## src/rtl/intc_pkg.sv

```systemverilog
// Shared definitions for the intc_ctrl interrupt controller: register offsets,
// FSM state encoding and field positions.
package intc_pkg;

    localparam logic [1:0] REG_MASK = 2'd0;
    localparam logic [1:0] REG_PEND = 2'd1;
    localparam logic [1:0] REG_MODE = 2'd2;
    localparam logic [1:0] REG_ID   = 2'd3;

    localparam int ID_W_DEF  = 3;
    localparam int VALID_BIT = 31;

    typedef enum logic {
        ST_IDLE    = 1'b0,
        ST_SERVICE = 1'b1
    } state_e;

endpackage

```

## src/rtl/intc_prio_enc.sv

```systemverilog
// Rotating-start priority encoder: returns the first set request found when
// scanning upward from start_i, wrapping modulo N_SRC.
module intc_prio_enc #(
    parameter int N_SRC = 6,
    parameter int ID_W  = 3
) (
    input  logic [N_SRC-1:0] req_i,
    input  logic [ID_W-1:0]  start_i,
    output logic [ID_W-1:0]  id_o,
    output logic             any_o
);

    // Pick the request with the smallest wrapped distance from start_i.
    always_comb begin
        int start_v;
        int dist_v;
        int best_v;
        start_v = int'(start_i);
        best_v  = N_SRC;
        dist_v  = 0;
        id_o    = '0;
        any_o   = 1'b0;
        for (int j = 0; j < N_SRC; j++) begin
            if (j >= start_v) begin
                dist_v = j - start_v;
            end else begin
                dist_v = j + N_SRC - start_v;
            end
            if (req_i[j] && (dist_v < best_v)) begin
                best_v = dist_v;
                id_o   = ID_W'(j);
                any_o  = 1'b1;
            end else begin
                best_v = best_v;
            end
        end
    end

endmodule

```

## src/rtl/intc_ctrl.sv

```systemverilog
// Register-mapped interrupt controller: latches and masks requests, then holds one
// selected source on hw_int until EOI. Define INTC_ROUND_ROBIN_EN for rotating priority.
module intc_ctrl
    import intc_pkg::*;
#(
    parameter int N_SRC = 6,
    parameter int ID_W  = ID_W_DEF
) (
    input  logic             clk,
    input  logic             rst_n,
    input  logic [29:0]      Addr,
    input  logic             WE,
    input  logic [31:0]      Din,
    output logic [31:0]      Dout,
    input  logic [N_SRC-1:0] irq_in,
    output logic [N_SRC-1:0] hw_int,
    output logic             busy
);

    logic [N_SRC-1:0] mask_q, mask_d;
    logic [N_SRC-1:0] mode_q, mode_d;
    logic [N_SRC-1:0] pend_q, pend_d;
    logic [N_SRC-1:0] irq_prev_q;
    logic [N_SRC-1:0] hw_int_q, hw_int_d;
    logic [ID_W-1:0]  sel_q, sel_d;
    state_e           state_q, state_d;

    logic [1:0]       reg_sel_s;
    logic [N_SRC-1:0] eligible_s;
    logic [N_SRC-1:0] clr_s;
    logic             eoi_s;
    logic             sel_elig_s;
    logic [ID_W-1:0]  start_s;
    logic [ID_W-1:0]  enc_id_s;
    logic             enc_any_s;
    logic             unused_s;

    function automatic logic [N_SRC-1:0] onehot(input logic [ID_W-1:0] idx);
        logic [N_SRC-1:0] v;
        v = '0;
        for (int i = 0; i < N_SRC; i++) begin
            v[i] = (idx == ID_W'(i));
        end
        return v;
    endfunction

    assign reg_sel_s  = Addr[1:0];
    assign unused_s   = ^{Addr[29:2], Din[31:N_SRC]};
    assign eligible_s = pend_q & mask_q;
    assign eoi_s      = WE && (reg_sel_s == REG_ID) && (state_q == ST_SERVICE);
    assign sel_elig_s = |(eligible_s & onehot(sel_q));
    assign clr_s      = ((WE && (reg_sel_s == REG_PEND)) ? Din[N_SRC-1:0] : {N_SRC{1'b0}})
                      | (eoi_s ? onehot(sel_q) : {N_SRC{1'b0}});

    intc_prio_enc #(
        .N_SRC (N_SRC),
        .ID_W  (ID_W)
    ) u_prio_enc (
        .req_i   (eligible_s),
        .start_i (start_s),
        .id_o    (enc_id_s),
        .any_o   (enc_any_s)
    );

`ifdef INTC_ROUND_ROBIN_EN
    logic [ID_W-1:0] rr_ptr_q, rr_ptr_d;

    // Pointer advances past an acknowledged source; cancelled services leave it alone.
    always_comb begin
        if (eoi_s) begin
            if (sel_q == ID_W'(N_SRC - 1)) begin
                rr_ptr_d = '0;
            end else begin
                rr_ptr_d = sel_q + ID_W'(1);
            end
        end else begin
            rr_ptr_d = rr_ptr_q;
        end
    end

    // Round-robin pointer register.
    always_ff @(posedge clk or negedge rst_n) begin
        if (!rst_n) begin
            rr_ptr_q <= '0;
        end else begin
            rr_ptr_q <= rr_ptr_d;
        end
    end

    assign start_s = rr_ptr_q;
`else
    assign start_s = '0;
`endif

    // Register writes and pending latch; on an edge bit a new edge beats any clear.
    always_comb begin
        if (WE && (reg_sel_s == REG_MASK)) begin
            mask_d = Din[N_SRC-1:0];
        end else begin
            mask_d = mask_q;
        end
        if (WE && (reg_sel_s == REG_MODE)) begin
            mode_d = Din[N_SRC-1:0];
        end else begin
            mode_d = mode_q;
        end
        pend_d = '0;
        for (int i = 0; i < N_SRC; i++) begin
            if (mode_q[i]) begin
                pend_d[i] = (irq_in[i] & ~irq_prev_q[i]) | (pend_q[i] & ~clr_s[i]);
            end else begin
                pend_d[i] = irq_in[i];
            end
        end
    end

    // Register file state.
    always_ff @(posedge clk or negedge rst_n) begin
        if (!rst_n) begin
            mask_q     <= '0;
            mode_q     <= '0;
            pend_q     <= '0;
            irq_prev_q <= '0;
        end else begin
            mask_q     <= mask_d;
            mode_q     <= mode_d;
            pend_q     <= pend_d;
            irq_prev_q <= irq_in;
        end
    end

    // FSM next state: selection is frozen for the whole service.
    always_comb begin
        state_d = state_q;
        sel_d   = sel_q;
        case (state_q)
            ST_IDLE: begin
                if (enc_any_s) begin
                    state_d = ST_SERVICE;
                    sel_d   = enc_id_s;
                end else begin
                    state_d = ST_IDLE;
                end
            end
            ST_SERVICE: begin
                if (eoi_s || !sel_elig_s) begin
                    state_d = ST_IDLE;
                end else begin
                    state_d = ST_SERVICE;
                end
            end
            default: begin
                state_d = ST_IDLE;
            end
        endcase
    end

    // hw_int tracks the state being entered so it lines up with busy.
    always_comb begin
        if (state_d == ST_SERVICE) begin
            hw_int_d = onehot(sel_d);
        end else begin
            hw_int_d = '0;
        end
        Dout = '0;
        case (reg_sel_s)
            REG_MASK: Dout[N_SRC-1:0] = mask_q;
            REG_PEND: Dout[N_SRC-1:0] = pend_q;
            REG_MODE: Dout[N_SRC-1:0] = mode_q;
            REG_ID: begin
                if (state_q == ST_SERVICE) begin
                    Dout[VALID_BIT]  = 1'b1;
                    Dout[ID_W-1:0]   = sel_q;
                end else begin
                    Dout = '0;
                end
            end
            default: Dout = '0;
        endcase
    end

    // FSM state, selection and CPU request registers.
    always_ff @(posedge clk or negedge rst_n) begin
        if (!rst_n) begin
            state_q  <= ST_IDLE;
            sel_q    <= '0;
            hw_int_q <= '0;
        end else begin
            state_q  <= state_d;
            sel_q    <= sel_d;
            hw_int_q <= hw_int_d;
        end
    end

    assign hw_int = hw_int_q;
    assign busy   = (state_q == ST_SERVICE);

endmodule
```

## config.mk

```make
export PLATFORM = ihp-sg13g2
export DESIGN_NAME = intc_ctrl
export DESIGN_NICKNAME = d
export VERILOG_FILES = /design/src/rtl/intc_pkg.sv /design/src/rtl/intc_prio_enc.sv /design/src/rtl/intc_ctrl.sv
export SDC_FILE = /design/constraint.sdc
export NUM_CORES = 1
export LEC_CHECK = 0
export ABC_AREA = 0
export BUFFER_PORTS_ARGS = -buffer_cell sg13g2_buf_2
export CORE_MARGIN = 35
export CORE_UTILIZATION = 25
export CTS_CLUSTER_SIZE = 8
export DETAILED_ROUTE_END_ITERATION = 7
export GPL_TIMING_DRIVEN = 0
export PLACE_DENSITY = 0.48
export SYNTH_ARGS = -nofsm -noshare
export SYNTH_HDL_FRONTEND = slang
export SYNTH_HIERARCHICAL = 1
export SYNTH_SLANG_ARGS = --single-unit
```

## constraint.sdc

```tcl
create_clock -name clk -period 2.3 [get_ports clk]
set_input_delay 0.69 -clock clk [delete_from_list [all_inputs] [get_ports clk]]
set_output_delay 0.69 -clock clk [all_outputs]
set_load 0.1 [all_outputs]
```

# Yosys cells after proc, flatten, opt, wreduce, memory -nomap -nowiden
# Cells that the tools add are included.
[word_totals]
elab_cells = 109
mem_bits_rw = 0
regBits = 34
n_memories = 0
romBits = 0
latch_bits = 0
[classes]
n_mul = 0
shifts = 0
n_addsub = 0
order_cmp = 5
eq_ne = 13
reduce_logical = 16
div_mod_pow = 0
mux = 34
n_bitwise = 34
[ops]
columns = ["cell", "count"]
rows = [
  ["$mux W3", 10],
  ["$mux W26", 1],
  ["$pmux W6 S4", 1],
  ["$mux W6", 3],
  ["$mux W1", 16],
  ["$not A1 Y1", 13],
  ["$and A1 B1 Y1", 12],
  ["$and A6 B6 Y6", 2],
  ["$eq A3 B2 Y1 const B", 4],
  ["$eq A3 B3 Y1 const B", 4],
  ["$logic_and A1 B1 Y1", 10],
  ["$eq A3 B1 Y1 const B", 2],
  ["$logic_not A3 Y1", 2],
  ["$lt A2 B3 Y1 const A", 2],
  ["$lt A3 B3 Y1 const A", 2],
  ["$or A1 B1 Y1", 6],
  ["$or A6 B6 Y6", 1],
  ["$reduce_or A6 Y1", 1],
  ["$eq A2 B2 Y1 const B", 2],
  ["$mux W2", 2],
  ["$lt A1 B3 Y1 const A", 1],
  ["$eq A2 B1 Y1 const B", 1],
  ["$logic_not A2 Y1", 1],
  ["$pmux W1 S2", 1],
  ["2 further kinds", 2],
]

# Depth between registers and ports, before layout
# Gate-level depths: netlist (run 1).
[depth]
depth_word = 21
ltp_mapped = 18

# By module
# The synthesis (run 1) kept the hierarchy.
[modules_own_cells]
columns = ["module", "seq_area_each_um2", "instances", "area_per_inst_um2", "cells_each"]
rows = [
  ["intc_ctrl", 1665.6, 1, 3077.0, 173],
  ["intc_prio_enc", 0.0, 1, 1364.4, 122],
]

# Worst setup path before layout (run 1)
# Ideal clock, no wire load.
[synth_timing]
path_kind = "in2out"
from = "input Addr[1]"
to = "output Dout[3]"
stages = 4
n_path_buf = 1
required_time_ps = 1610
slack_ps = -41
arrival_time_ps = 1651
cell_sequence = "buf_2 nor2b_1 a21oi_1 o21ai_1"
[synth_between]
elab_chain_cells = 2
word_cells_on_any_way = 5
classes_between = "eq/ne: 3; mux: 1; reduce/logical: 1"
[synth_rtl]
columns = ["element", "line_no", "rtl"]
rows = [
  ["start, declared", "intc_ctrl.sv:11", "input logic [29:0] Addr,"],
  ["$eq A2 B2 Y1 (tied with other cells)", "intc_ctrl.sv:166", "case (reg_sel_s)"],
  ["$pmux W6 S4 (*)", "intc_ctrl.sv:166", ""],
  ["end, declared", "intc_ctrl.sv:14", "output logic [31:0] Dout,"],
]
# Mark *: on every way between the ends. The rest lies on a longest branch, timed or not.

# Worst setup path after layout (run 1)
[layout_timing]
from = "register pend_q[0]"
to = "register hw_int_q[4], in the netlist hw_int[4]"
[layout_between]
elab_chain_cells = 21
word_cells_on_any_way = 38
classes_between = "order compare: 5; eq/ne: 1; mux: 22; bitwise: 2; reduce/logical: 8"
[layout_rtl]
columns = ["element", "line_no", "rtl"]
rows = [
  ["start, declared", "intc_ctrl.sv:22", "logic [N_SRC-1:0] pend_q, pend_d;"],
  ["start signal, assigned", "intc_ctrl.sv:127", "pend_q <= pend_d;"],
  ["$and A6 B6 Y6 (*)", "intc_ctrl.sv:49", "assign eligible_s = pend_q & mask_q;"],
  ["named net eligible_s[0]", "intc_ctrl.sv:29", "logic [N_SRC-1:0] eligible_s;"],
  ["$mux W3 (*)", "intc_prio_enc.sv:29", "if (req_i[j] && (dist_v < best_v)) begin"],
  ["$lt A1 B3 Y1", "intc_prio_enc.sv:29", ""],
  ["$logic_and A1 B1 Y1", "intc_prio_enc.sv:29", ""],
  ["$mux W3 (*)", "intc_prio_enc.sv:29", ""],
  ["$lt A2 B3 Y1", "intc_prio_enc.sv:29", ""],
  ["$logic_and A1 B1 Y1", "intc_prio_enc.sv:29", ""],
  ["[... 8 more ...]", "-", ""],
  ["$logic_and A1 B1 Y1", "intc_prio_enc.sv:29", ""],
  ["$mux W3 (*)", "intc_prio_enc.sv:29", ""],
  ["named net enc_id_s[2]", "intc_ctrl.sv:34", "logic [ID_W-1:0] enc_id_s;"],
  ["$mux W3 (*)", "intc_ctrl.sv:138", "if (enc_any_s) begin"],
  ["$mux W3 (*)", "intc_ctrl.sv:136", "case (state_q)"],
  ["$eq A3 B3 Y1 (*)", "intc_ctrl.sv:42", "v[i] = (idx == ID_W'(i));"],
  ["$mux W6 (*)", "intc_ctrl.sv:160", "if (state_d == ST_SERVICE) begin"],
  ["named net hw_int_d[4]", "intc_ctrl.sv:24", "logic [N_SRC-1:0] hw_int_q, hw_int_d;"],
  ["end signal, assigned", "intc_ctrl.sv:191", "hw_int_q <= hw_int_d;"],
  ["end, declared", "intc_ctrl.sv:24", ""],
]
# Mark *: on every way through the listed nets, which the timed path passes. The rest lies on a longest branch.
# A chain may end at the register's enable or synchronous reset.

==> out/results.txt, run 1 <==
status - complete, but fails checks
failing checks - negative setup slack
cell count after placement - 364
hold endpoint - mask_q[1]
max-cap viol count - 0
Worst setup EP type - flop
Cell Chain, Critical Path - and2_2 > buf_8 > or3_2 > o21ai_1 > a221oi_1 > buf_2 > or2_1 > a221oi_1 > o21ai_1 > a221oi_1 > nand3b_1 > or3_1 > nor2b_2 > buf_8 > mux2_2 > nand2b_1 > nor2_1
latest clock arrival within the worst-skew pair - 0.22 ns
min Tclk post-route - 2.33 ns
dpl hpwl - 8670 um
Setup TNS - -0.0350 ns
Post-Place Worst Slack - -0.537 ns
post-synthesis compound-gate area fraction - 0.174
footprint of the multi-input gates - 2300 um2
top-count cell post-synth - nand2_1
Relative slew margins - 0.806
HP Class - reg -> reg
RSZ-0062 raised after global routing - true
Vias per Instance - 5.66
Clock Pin Slew Worst Setup and Hold Paths - 0.04 ns
WL final - 11000 um
CTS sink cnt - 34
R2R depth - 17
final cell count without fillers - 406
Core Box Area - 17100 um2
CTS tree - done
largest family of logic cells by synthesized area - simple AND/OR/NAND/NOR gates
final weighted congestion in routability-driven placement - 0.512
WHS Path Cells - 1
CP Class - reg -> reg
Startpoint Class - flop
simple-gate share of the synthesized area - 0.233
worst flop-to-flop path startpoint - pend_q[0]
top cell type's share of synthesized area - 0.375
Top FF cell, synth - dfrbpq_1
First DRT Iteration DRCs - 52
Worst Hold Launch - mask_q[1]
number of global-route vias before repair - 2392
Max VDD drop - 4.64 mV
drt first pass iters - 4
Pins Over Slew Limit - 0
Die Span Y - 203 um
Cell Area, Synth - 4440 um2
Avg Inst Size Synth - 15.1 um2
Yosys cell types - 38
post-synthesis xor/xnor area fraction - 0.00980
number of remaining DRC errors - 0
setup ws final - -0.0350 ns
sequential-to-total area share from yosys stat - 0.375
cell repeated most along the worst path - a221oi_1
Area Overhead vs Synth - 22.8%
total CTS buffers - 9
Syn Inst Count - 295
Post-synth top cells - nand2_1 (37), dfrbpq_1 (34), buf_1 (26), o21ai_1 (24), a21oi_1 (19)
largest net degree at the start of global routing - 11
maximum buffer depth of the clock tree - 2
Crit Path Max Fanout - 6
Tapcells - 0
max-fanout violation count - 0
die width - 203 um
CP top delay family - simple AND/OR/NAND/NOR gates
register area - 1670 um2
Avg WL per Cell - 27.1 um
root buf cell - buf_4
P_leak - 745 nW
FF-to-FF End - hw_int[4]
full die area - 41300 um2
Hold Fails Final Rpt - 0
flops & latches, synth - 34
H-Tree Depth - 3
slowest CP cell - a221oi_1
ranking of synthesized cells by area - dfrbpq_1 (38%), mux2_1 (7.4%), nand2_1 (6.0%), o21ai_1 (4.9%), buf_1 (4.2%)
Cell Pwr Density - 441 nW/um2
Fill cells - 1187
Starting Density - 0.260
Rows - 34
Least-Margin Pin Slew - 0.487 ns
nets@finish - 473
mux cell area share after synthesis - 0.0911
Final ANT Viol Nets - 0
CP max stage delay - 0.21 ns
ratio of cells with drive above 1 in the final layout - 0.202
Yosys top cell by area - dfrbpq_1
via count - 2296
Tcrit/Tclk final - 1.02
register-to-register setup slack - -0.03 ns
initial antenna violation count - 0
Final Skew - 0.00394 ns
diodes inserted - 0
Max Freq - 428 MHz
first-pass GRT wire length - 16600 um
WP data arrival - 2.43 ns
total power - 2.40 mW
CP Buf/Inv Count - 3
Global Route Usage Sum - 0.0357
Post-CTS Hold Buffers - 0
Yosys warnings - 4
# IOs - 110
# setup viols final - 1
Core Util, Final - 0.319
Data required, critical path - 2.40 ns
PortBufs - 30
grt ovf - 0
worst max path at each step:
stage | depth (start not counted) | slack [ns] | end | start
after CTS | 19 | -0.08 | hw_int[4] | pend_q[2]
after detailed placement | 20 | -0.54 | hw_int[4] | pend_q[0]
final | 17 | -0.03 | hw_int[4] | pend_q[0]
after floorplan | 4 | 0.006 | Dout[3] | Addr[1]
after global routing | 17 | -0.19 | hw_int[4] | pend_q[0]
after global placement | 18 | -0.25 | hw_int[4] | pend_q[0]
final cells by class:
type / count / area share
clock inverters: 6 / 0.00599
plain buffers: 34 / 0.0678
flip-flops and latches: 34 / 0.307
tie cells: 30 / 0.0399
repair buffers: 71 / 0.123
inverters: 11 / 0.0120
clock buffers: 9 / 0.0239
multi-input cells: 211 / 0.421
metrics by stage:
| step | hold WS, ns | area [um2] |
|---|---|---|
| 2_1_floorplan | 0.306 | 4670 |
| 3_3_place_gp | 0.318 | 4950 |
| 3_5_place_dp | 0.324 | 5020 |
| 4_1_cts | 0.336 | 5340 |
| 5_1_grt | 0.347 | 5460 |
| 6_report | 0.338 | 5460 |
where the power goes:
part / internal, mW / total [mW] / switching, mW
logic: 0.411 / 1.08 / 0.665
clock network: 0.151 / 0.294 / 0.142
registers: 0.961 / 1.03 / 0.0742
layout by cell type (no fill, tap or decap), drive strengths merged:
cell and n:
dfrbpq 34, a221oi 12, nor2b 8, buf 114
and2 10, inv 17, nand2 37, a22oi 6
or2 3, nand3b 6, o21ai 24, nand2b 8
nand3 5, xor2 1, a21o 11, nor2 16
a21oi 19, tielo 30, xnor2 2, mux4 1
mux2 20, nand4 4, or3 3, nor3 11
or4 1, and3 3
repair_timing:
| action | in CTS | in global routing |
|---|---|---|
| hold endpoints to repair | 0 | 0 |
| pin swaps | 10 | 15 |
| gates cloned | 0 | 0 |
| gates resized for setup | 19 | 12 |
| setup endpoints to repair | 12 | 10 |
| setup buffers | 20 | 12 |
routing by layer:
layer	GRT usage	up-vias	routed length [um]
Metal2	0.0874	1022	5940
Metal4	0	2	202
Metal1	-	1228	-
Metal5	0	-	24
Metal3	0.0583	44	4850
logic make-up after synthesis:
kind of cell | count (synthesis)
buf+inv | 49
mux | 21
simple gates | 115
flops | 34
other cells | 1
xor+xnor | 3
compound gates | 72
registers in the layout, summed over array words and instances, names as in the netlist:
signal,cells
busy,1
hw_int,6
mask_q,6
pend_q,6
mode_q,6
sel_q,3
irq_prev_q,6
Note: power is estimated with default switching activity, not from simulation.
==> run 2: changes to the inputs <==
--- a/config.mk
+++ b/config.mk
@@ -13,6 +13,7 @@
 export DETAILED_ROUTE_END_ITERATION = 7
 export GPL_TIMING_DRIVEN = 0
 export PLACE_DENSITY = 0.48
+export RECOVER_POWER = 25
 export SYNTH_ARGS = -nofsm -noshare
 export SYNTH_HDL_FRONTEND = slang
 export SYNTH_HIERARCHICAL = 1
==> run 2 against run 1 <==
  * The run still ends with negative setup slack unresolved
  * Largest power group unchanged
  * Sequential share of layout area grew 0.072 points
  * Clock power is essentially flat
  * Final cell count is the same
==> out/results.txt, run 2 (same netlist as run 1, synthesis figures left out) <==
CP max stage delay - 0.21 ns (about the same)
WL final - 11000 um (about the same)
register area - 1670 um2 (unchanged)
PortBufs - 30 (unchanged)
max-cap viol count - 0 (unchanged)
Starting Density - 0.260 (unchanged)
initial antenna violation count - 0 (unchanged)
number of remaining DRC errors - 0 (unchanged)
number of global-route vias before repair - 2392 (unchanged)
Crit Path Max Fanout - 6 (unchanged)
# IOs - 110 (unchanged)
CTS tree - done (unchanged)
most frequent cells in the layout - buf_1 (67), nand2_1 (34), tielo (30), dfrbpq_1 (30) (was buf_1 (60), nand2_1 (34), buf_2 (31))
Post-Place Worst Slack - -0.537 ns (unchanged)
setup ws final - -0.0307 ns (was -0.0350 ns)
Startpoint Class - flop (unchanged)
Max VDD drop - 4.64 mV (about the same)
final hold slack - 0.338 ns (about the same)
Sw Ratio - 0.367 (about the same)
Clock Pin Slew Worst Setup and Hold Paths - 0.04 ns (about the same)
Fill cells - 1188 (was 1187)
CP top delay family - simple AND/OR/NAND/NOR gates (unchanged)
largest net degree at the start of global routing - 11 (unchanged)
Global Route Usage Sum - 0.0357 (unchanged)
Post-CTS Hold Buffers - 0 (unchanged)
Hold Fails Final Rpt - 0 (unchanged)
Data required, critical path - 2.40 ns (about the same)
final weighted congestion in routability-driven placement - 0.512 (unchanged)
Max Freq - 429 MHz (was 428 MHz)
Tcrit/Tclk final - 1.01 (was 1.02)
combinational power share - 0.447 (about the same)
H-Tree Depth - 3 (unchanged)
nets@finish - 473 (unchanged)
min Tclk post-route - 2.33 ns (about the same)
P_sw - 882 uW (about the same)
First DRT Iteration DRCs - 70 (was 52)
internal power - 1.52 mW (about the same)
die width - 203 um (unchanged)
Relative slew margins - 0.803 (was 0.806)
Pins Over Slew Limit - 0 (unchanged)
Worst Hold Launch - mask_q[1] (unchanged)
cell repeated most along the worst path - a221oi_1 (unchanged)
CP Buf/Inv Count - 3 (unchanged)
diodes inserted - 0 (unchanged)
slowest CP cell - a221oi_1 (unchanged)
Final ANT Viol Nets - 0 (unchanged)
RSZ-0062 raised after global routing - true (unchanged)
register-to-register setup slack - -0.03 ns (about the same)
failing checks - negative setup slack (unchanged)
Worst setup EP type - flop (unchanged)
power share of the sequential group - 0.431 (was 0.430)
Final Skew - 0.00379 ns (was 0.00394 ns)
WHS Path Cells - 1 (unchanged)
Least-Margin Pin Slew - 0.493 ns (was 0.487 ns)
FF-to-FF End - hw_int[4] (unchanged)
Avg WL per Cell - 27.2 um (was 27.1 um)
max-fanout violation count - 0 (unchanged)
CP Class - reg -> reg (unchanged)
Area Overhead vs Synth - 22.5% (was 22.8%)
maximum buffer depth of the clock tree - 2 (unchanged)
total CTS buffers - 9 (unchanged)
R2R depth - 17 (unchanged)
Core Box Area - 17100 um2 (unchanged)
Rows - 34 (unchanged)
footprint of the multi-input gates - 2300 um2 (unchanged)
P_leak - 746 nW (was 745 nW)
Vias per Instance - 5.61 (was 5.66)
# setup viols final - 1 (unchanged)
ratio of cells with drive above 1 in the final layout - 0.185 (was 0.202)
via count - 2278 (was 2296)
drt first pass iters - 4 (unchanged)
Die Span Y - 203 um (unchanged)
Clk network pwr share - 0.122 (about the same)
Tapcells - 0 (unchanged)
grt ovf - 0 (unchanged)
Cell Chain, Critical Path - and2_2 > buf_8 > or3_2 > o21ai_1 > a221oi_1 > buf_2 > or2_1 > a221oi_1 > o21ai_1 > a221oi_1 > nand3b_1 > or3_1 > nor2b_2 > buf_8 > mux2_2 > nand2b_1 > nor2_1 (unchanged)
full die area - 41300 um2 (unchanged)
commonest non-fill, non-tap cell in the layout - buf_1 (unchanged)
dpl hpwl - 8670 um (unchanged)
hold endpoint - mask_q[1] (unchanged)
worst flop-to-flop path startpoint - pend_q[0] (unchanged)
status - complete, but fails checks (unchanged)
first-pass GRT wire length - 16600 um (unchanged)
HP Class - reg -> reg (unchanged)
WP data arrival - 2.43 ns (about the same)
Cell Pwr Density - 442 nW/um2 (was 441 nW/um2)
root buf cell - buf_4 (unchanged)
CTS sink cnt - 34 (unchanged)
latest clock arrival within the worst-skew pair - 0.22 ns (about the same)
-- run 2: cell count changes in the layout (fill, tap and decap cells not counted) --
cell	before	now
buf_1	60	67
buf_2	31	24
-- run 2: worst max-delay path by stage --
stage,from,endpoint,slack [ns],depth (start not counted)
after CTS,pend_q[2],hw_int[4],-0.08,19
final,pend_q[0],hw_int[4],-0.03,17
after global routing,pend_q[0],hw_int[4],-0.19,17
after global placement,pend_q[0],hw_int[4],-0.25,18
after floorplan,Addr[1],Dout[3],0.006,4
after detailed placement,pend_q[0],hw_int[4],-0.54,20
-- run 2: stage by stage --
| stage | utilization | power (mW) | area [um2] | std cells | setup TNS, ns |
|---|---|---|---|---|---|
| 3_5_place_dp | 0.294 | 1.97 | 5020 | 364 | -4.50 |
| 2_1_floorplan | - | 1.77 | 4670 | 324 | 0 |
| 6_report | 0.319 | 2.40 | 5440 | 406 | -0.0307 |
| 5_1_grt | 0.319 | 2.53 | 5440 | 406 | -1.12 |
| 4_1_cts | 0.313 | 2.34 | 5340 | 397 | -0.378 |
| 3_3_place_gp | 0.289 | 1.96 | 4950 | 354 | -1.57 |
-- run 2: per-layer routing --
layer / up-vias / global-route usage / routed length, um
Metal5: - / 0 / 0
Metal4: 0 / 0 / 162
Metal3: 32 / 0.0583 / 4860
Metal2: 1017 / 0.0874 / 6010
Metal1: 1229 / - / -
-- run 2: repair_timing --
action / CTS / global route
cloned: 0 / 0
setup buffers: 20 / 12
pin swaps: 10 / 15
setup endpoints to repair: 12 / 10
hold endpoints to repair: 0 / 0
resized for setup: 19 / 12
-- run 2: power by group through the flow --
stage	Sequential (mW)	Combinational [mW]	Clock [mW]
2_1_floorplan	1.15	0.623	0
3_3_place_gp	1.04	0.917	0
3_5_place_dp	1.04	0.928	0
4_1_cts	1.03	1.00	0.306
5_1_grt	1.05	1.15	0.326
6_report	1.04	1.07	0.294
-- run 2: final cells by class --
cell class | instances | share of cell area
inverters | 11 | 0.0120
tie cells | 30 | 0.0400
repair buffers | 71 | 0.121
clock buffers | 9 | 0.0240
clock inverters | 6 | 0.00600
flip-flops and latches | 34 | 0.307
plain buffers | 34 | 0.0680
multi-input cells | 211 | 0.422
==> run 3: changes to the inputs <==
--- a/config.mk
+++ b/config.mk
@@ -7,12 +7,13 @@
 export LEC_CHECK = 0
 export ABC_AREA = 0
 export BUFFER_PORTS_ARGS = -buffer_cell sg13g2_buf_2
+export CAP_MARGIN = 20
 export CORE_MARGIN = 35
 export CORE_UTILIZATION = 25
 export CTS_CLUSTER_SIZE = 8
 export DETAILED_ROUTE_END_ITERATION = 7
 export GPL_TIMING_DRIVEN = 0
-export PLACE_DENSITY = 0.48
+export PLACE_DENSITY = 0.47
 export RECOVER_POWER = 25
 export SYNTH_ARGS = -nofsm -noshare
 export SYNTH_HDL_FRONTEND = slang
==> run 3 against run 2 <==
  * Clock skew is 0.0038 ns higher
  * Worst setup slack improved by 0.036 ns
  * Final cell count is 0.99% lower
  * Critical path type unchanged
  * Fmax is 1.6% higher
  * Clock power up 2%
  * Register-to-register slack improved by 0.04 ns
  * Largest cell class unchanged
  * Global-route usage grew 0.088 points
  * The flow now finishes without violations
  * Via count increased by 1.8%
  * Utilization is 0.36 points lower
==> out/results.txt, run 3 (same netlist as run 1, synthesis figures left out) <==
HP Class - reg -> reg (unchanged)
full die area - 41300 um2 (unchanged)
commonest non-fill, non-tap cell in the layout - buf_1 (unchanged)
RSZ-0062 raised after global routing - true (unchanged)
CP max stage delay - 0.20 ns (was 0.21 ns)
number of global-route vias before repair - 2408 (was 2392)
Global Route Usage Sum - 0.0366 (was 0.0357)
Crit Path Max Fanout - 6 (unchanged)
initial antenna violation count - 0 (unchanged)
WP data arrival - 2.39 ns (was 2.43 ns)
nets@finish - 469 (was 473)
Clock Pin Slew Worst Setup and Hold Paths - 0.04 ns (about the same)
largest net degree at the start of global routing - 11 (unchanged)
Rows - 34 (unchanged)
maximum buffer depth of the clock tree - 2 (unchanged)
final weighted congestion in routability-driven placement - 0.509 (was 0.512)
via count - 2320 (was 2278)
Avg WL per Cell - 28.3 um (was 27.2 um)
setup ws final - 0.00565 ns (was -0.0307 ns)
H-Tree Depth - 3 (unchanged)
Final Skew - 0.00761 ns (was 0.00379 ns)
final cell count without fillers - 402 (was 406)
total CTS buffers - 9 (unchanged)
fin area - 5380 um2 (was 5440 um2)
Cell Pwr Density - 443 nW/um2 (was 442 nW/um2)
Final ANT Viol Nets - 0 (unchanged)
Die Span Y - 203 um (unchanged)
Cell Chain, Critical Path - and2_2 > buf_8 > or3_2 > o21ai_1 > a221oi_1 > buf_2 > or2_1 > a221oi_1 > o21ai_1 > a221oi_1 > nand3b_1 > or3_1 > nor2b_2 > buf_2 > buf_8 > mux2_2 > nand2b_1 > nor2_1 (was and2_2 > buf_8 > or3_2 > o21ai_1 > a221oi_1 > buf_2 > or2_1 > a221oi_1 > o21ai_1 > a221oi_1 > nand3b_1 > or3_1 > nor2b_2 > buf_8 > mux2_2 > nand2b_1 > nor2_1)
slowest CP cell - mux2_2 (was a221oi_1)
min Tclk post-route - 2.29 ns (was 2.33 ns)
CP Class - reg -> reg (unchanged)
first-pass GRT wire length - 17000 um (was 16600 um)
CP top delay family - simple AND/OR/NAND/NOR gates (unchanged)
Area Overhead vs Synth - 21.2% (was 22.5%)
WL final - 11400 um (was 11000 um)
Max Freq - 436 MHz (was 429 MHz)
most frequent cells in the layout - buf_1 (61), nand2_1 (34), tielo (30), dfrbpq_1 (30), buf_2 (28) (was buf_1 (67), nand2_1 (34), tielo (30), dfrbpq_1 (30))
root buf cell - buf_4 (unchanged)
drt first pass iters - 4 (unchanged)
status - finished, final reports clean (was complete, but fails checks)
First DRT Iteration DRCs - 87 (was 70)
total power - 2.38 mW (was 2.40 mW)
diodes inserted - 0 (unchanged)
Core Util, Final - 0.315 (was 0.319)
Tapcells - 0 (unchanged)
# IOs - 110 (unchanged)
die width - 203 um (unchanged)
Least-Margin Pin Slew - 0.472 ns (was 0.493 ns)
number of remaining DRC errors - 0 (unchanged)
Vias per Instance - 5.77 (was 5.61)
CTS tree - done (unchanged)
ratio of cells with drive above 1 in the final layout - 0.189 (was 0.185)
CTS sink cnt - 34 (unchanged)
Data required, critical path - 2.40 ns (about the same)
Pins Over Slew Limit - 0 (unchanged)
PortBufs - 30 (unchanged)
Post-Place Worst Slack - -0.541 ns (was -0.537 ns)
dpl hpwl - 8920 um (was 8670 um)
P_leak - 755 nW (was 746 nW)
Setup TNS - 0 ns (was -0.0307 ns)
final hold slack - 0.331 ns (was 0.338 ns)
CP Buf/Inv Count - 4 (was 3)
Max VDD drop - 3.70 mV (was 4.64 mV)
Startpoint Class - flop (unchanged)
Core Box Area - 17100 um2 (unchanged)
grt ovf - 0 (unchanged)
Tcrit/Tclk final - 0.998 (was 1.01)
cell repeated most along the worst path - a221oi_1 (unchanged)
latest clock arrival within the worst-skew pair - 0.23 ns (was 0.22 ns)
max-fanout violation count - 0 (unchanged)
# setup viols final - 0 (was 1)
max-cap viol count - 0 (unchanged)
Relative slew margins - 0.812 (was 0.803)
Worst setup EP type - flop (unchanged)
DP Area - 5010 um2 (was 5020 um2)
cell count after placement - 363 (was 364)
Starting Density - 0.260 (unchanged)
Hold Fails Final Rpt - 0 (unchanged)
-- run 3: final timing paths --
check	slack, ns	end	cells after the start	from
worst max-delay path	0.006	hw_int[4]	18	pend_q[0]
worst min-delay path	0.33	mask_q[4]	1	mask_q[4]
worst max register to register	0.006	hw_int[4]	18	pend_q[0]
worst min register to register	0.33	mask_q[4]	1	mask_q[4]
max in group asynchronous	0.88	hw_int[4]	4	rst_n
min in group asynchronous	0.70	pend_q[5]	1	rst_n
-- run 3: power by group --
group	switching, mW	total, mW	internal [mW]
Clock	0.150	0.301	0.151
Combinational	0.660	1.05	0.385
Sequential	0.0747	1.04	0.960
-- run 3: layout make-up --
class | instances | area [um2]
Fill cell | 1167 | 11700
Multi-Input combinational cell | 211 | 2290
Sequential cell | 34 | 1670
Timing Repair Buffer | 66 | 595
Buffer | 35 | 379
Tie cell | 30 | 218
Clock buffer | 9 | 131
Inverter | 11 | 67.1
Clock inverter | 6 | 32.7
-- run 3: worst reg2reg max path, stage by stage, from the launching register on --
cell and delay, ns:
dfrbpq_2 0.19, and2_2 0.10, buf_8 0.08, or3_2 0.16, o21ai_1 0.05, a221oi_1 0.06
buf_2 0.11, or2_1 0.13, a221oi_1 0.19, o21ai_1 0.10, a221oi_1 0.18, nand3b_1 0.13
or3_1 0.09, nor2b_2 0.10, buf_2 0.09, buf_8 0.07, mux2_2 0.20, nand2b_1 0.09
nor2_1 0.05
-- run 3: routing by layer --
layer / wire, um / share of wire / global-route usage
Metal5: 0 / 0 / 0
Metal3: 5320 / 0.47 / 0.0623
Metal2: 5810 / 0.51 / 0.0862
Metal4: 256 / 0.022 / 0
-- run 3: what timing repair did --
action | CTS | global route
endpoints found under the setup margin | 13 | 14
resized for setup | 22 | 9
hold buffers | 0 | 0
pin swaps | 9 | 9
setup buffers | 17 | 11
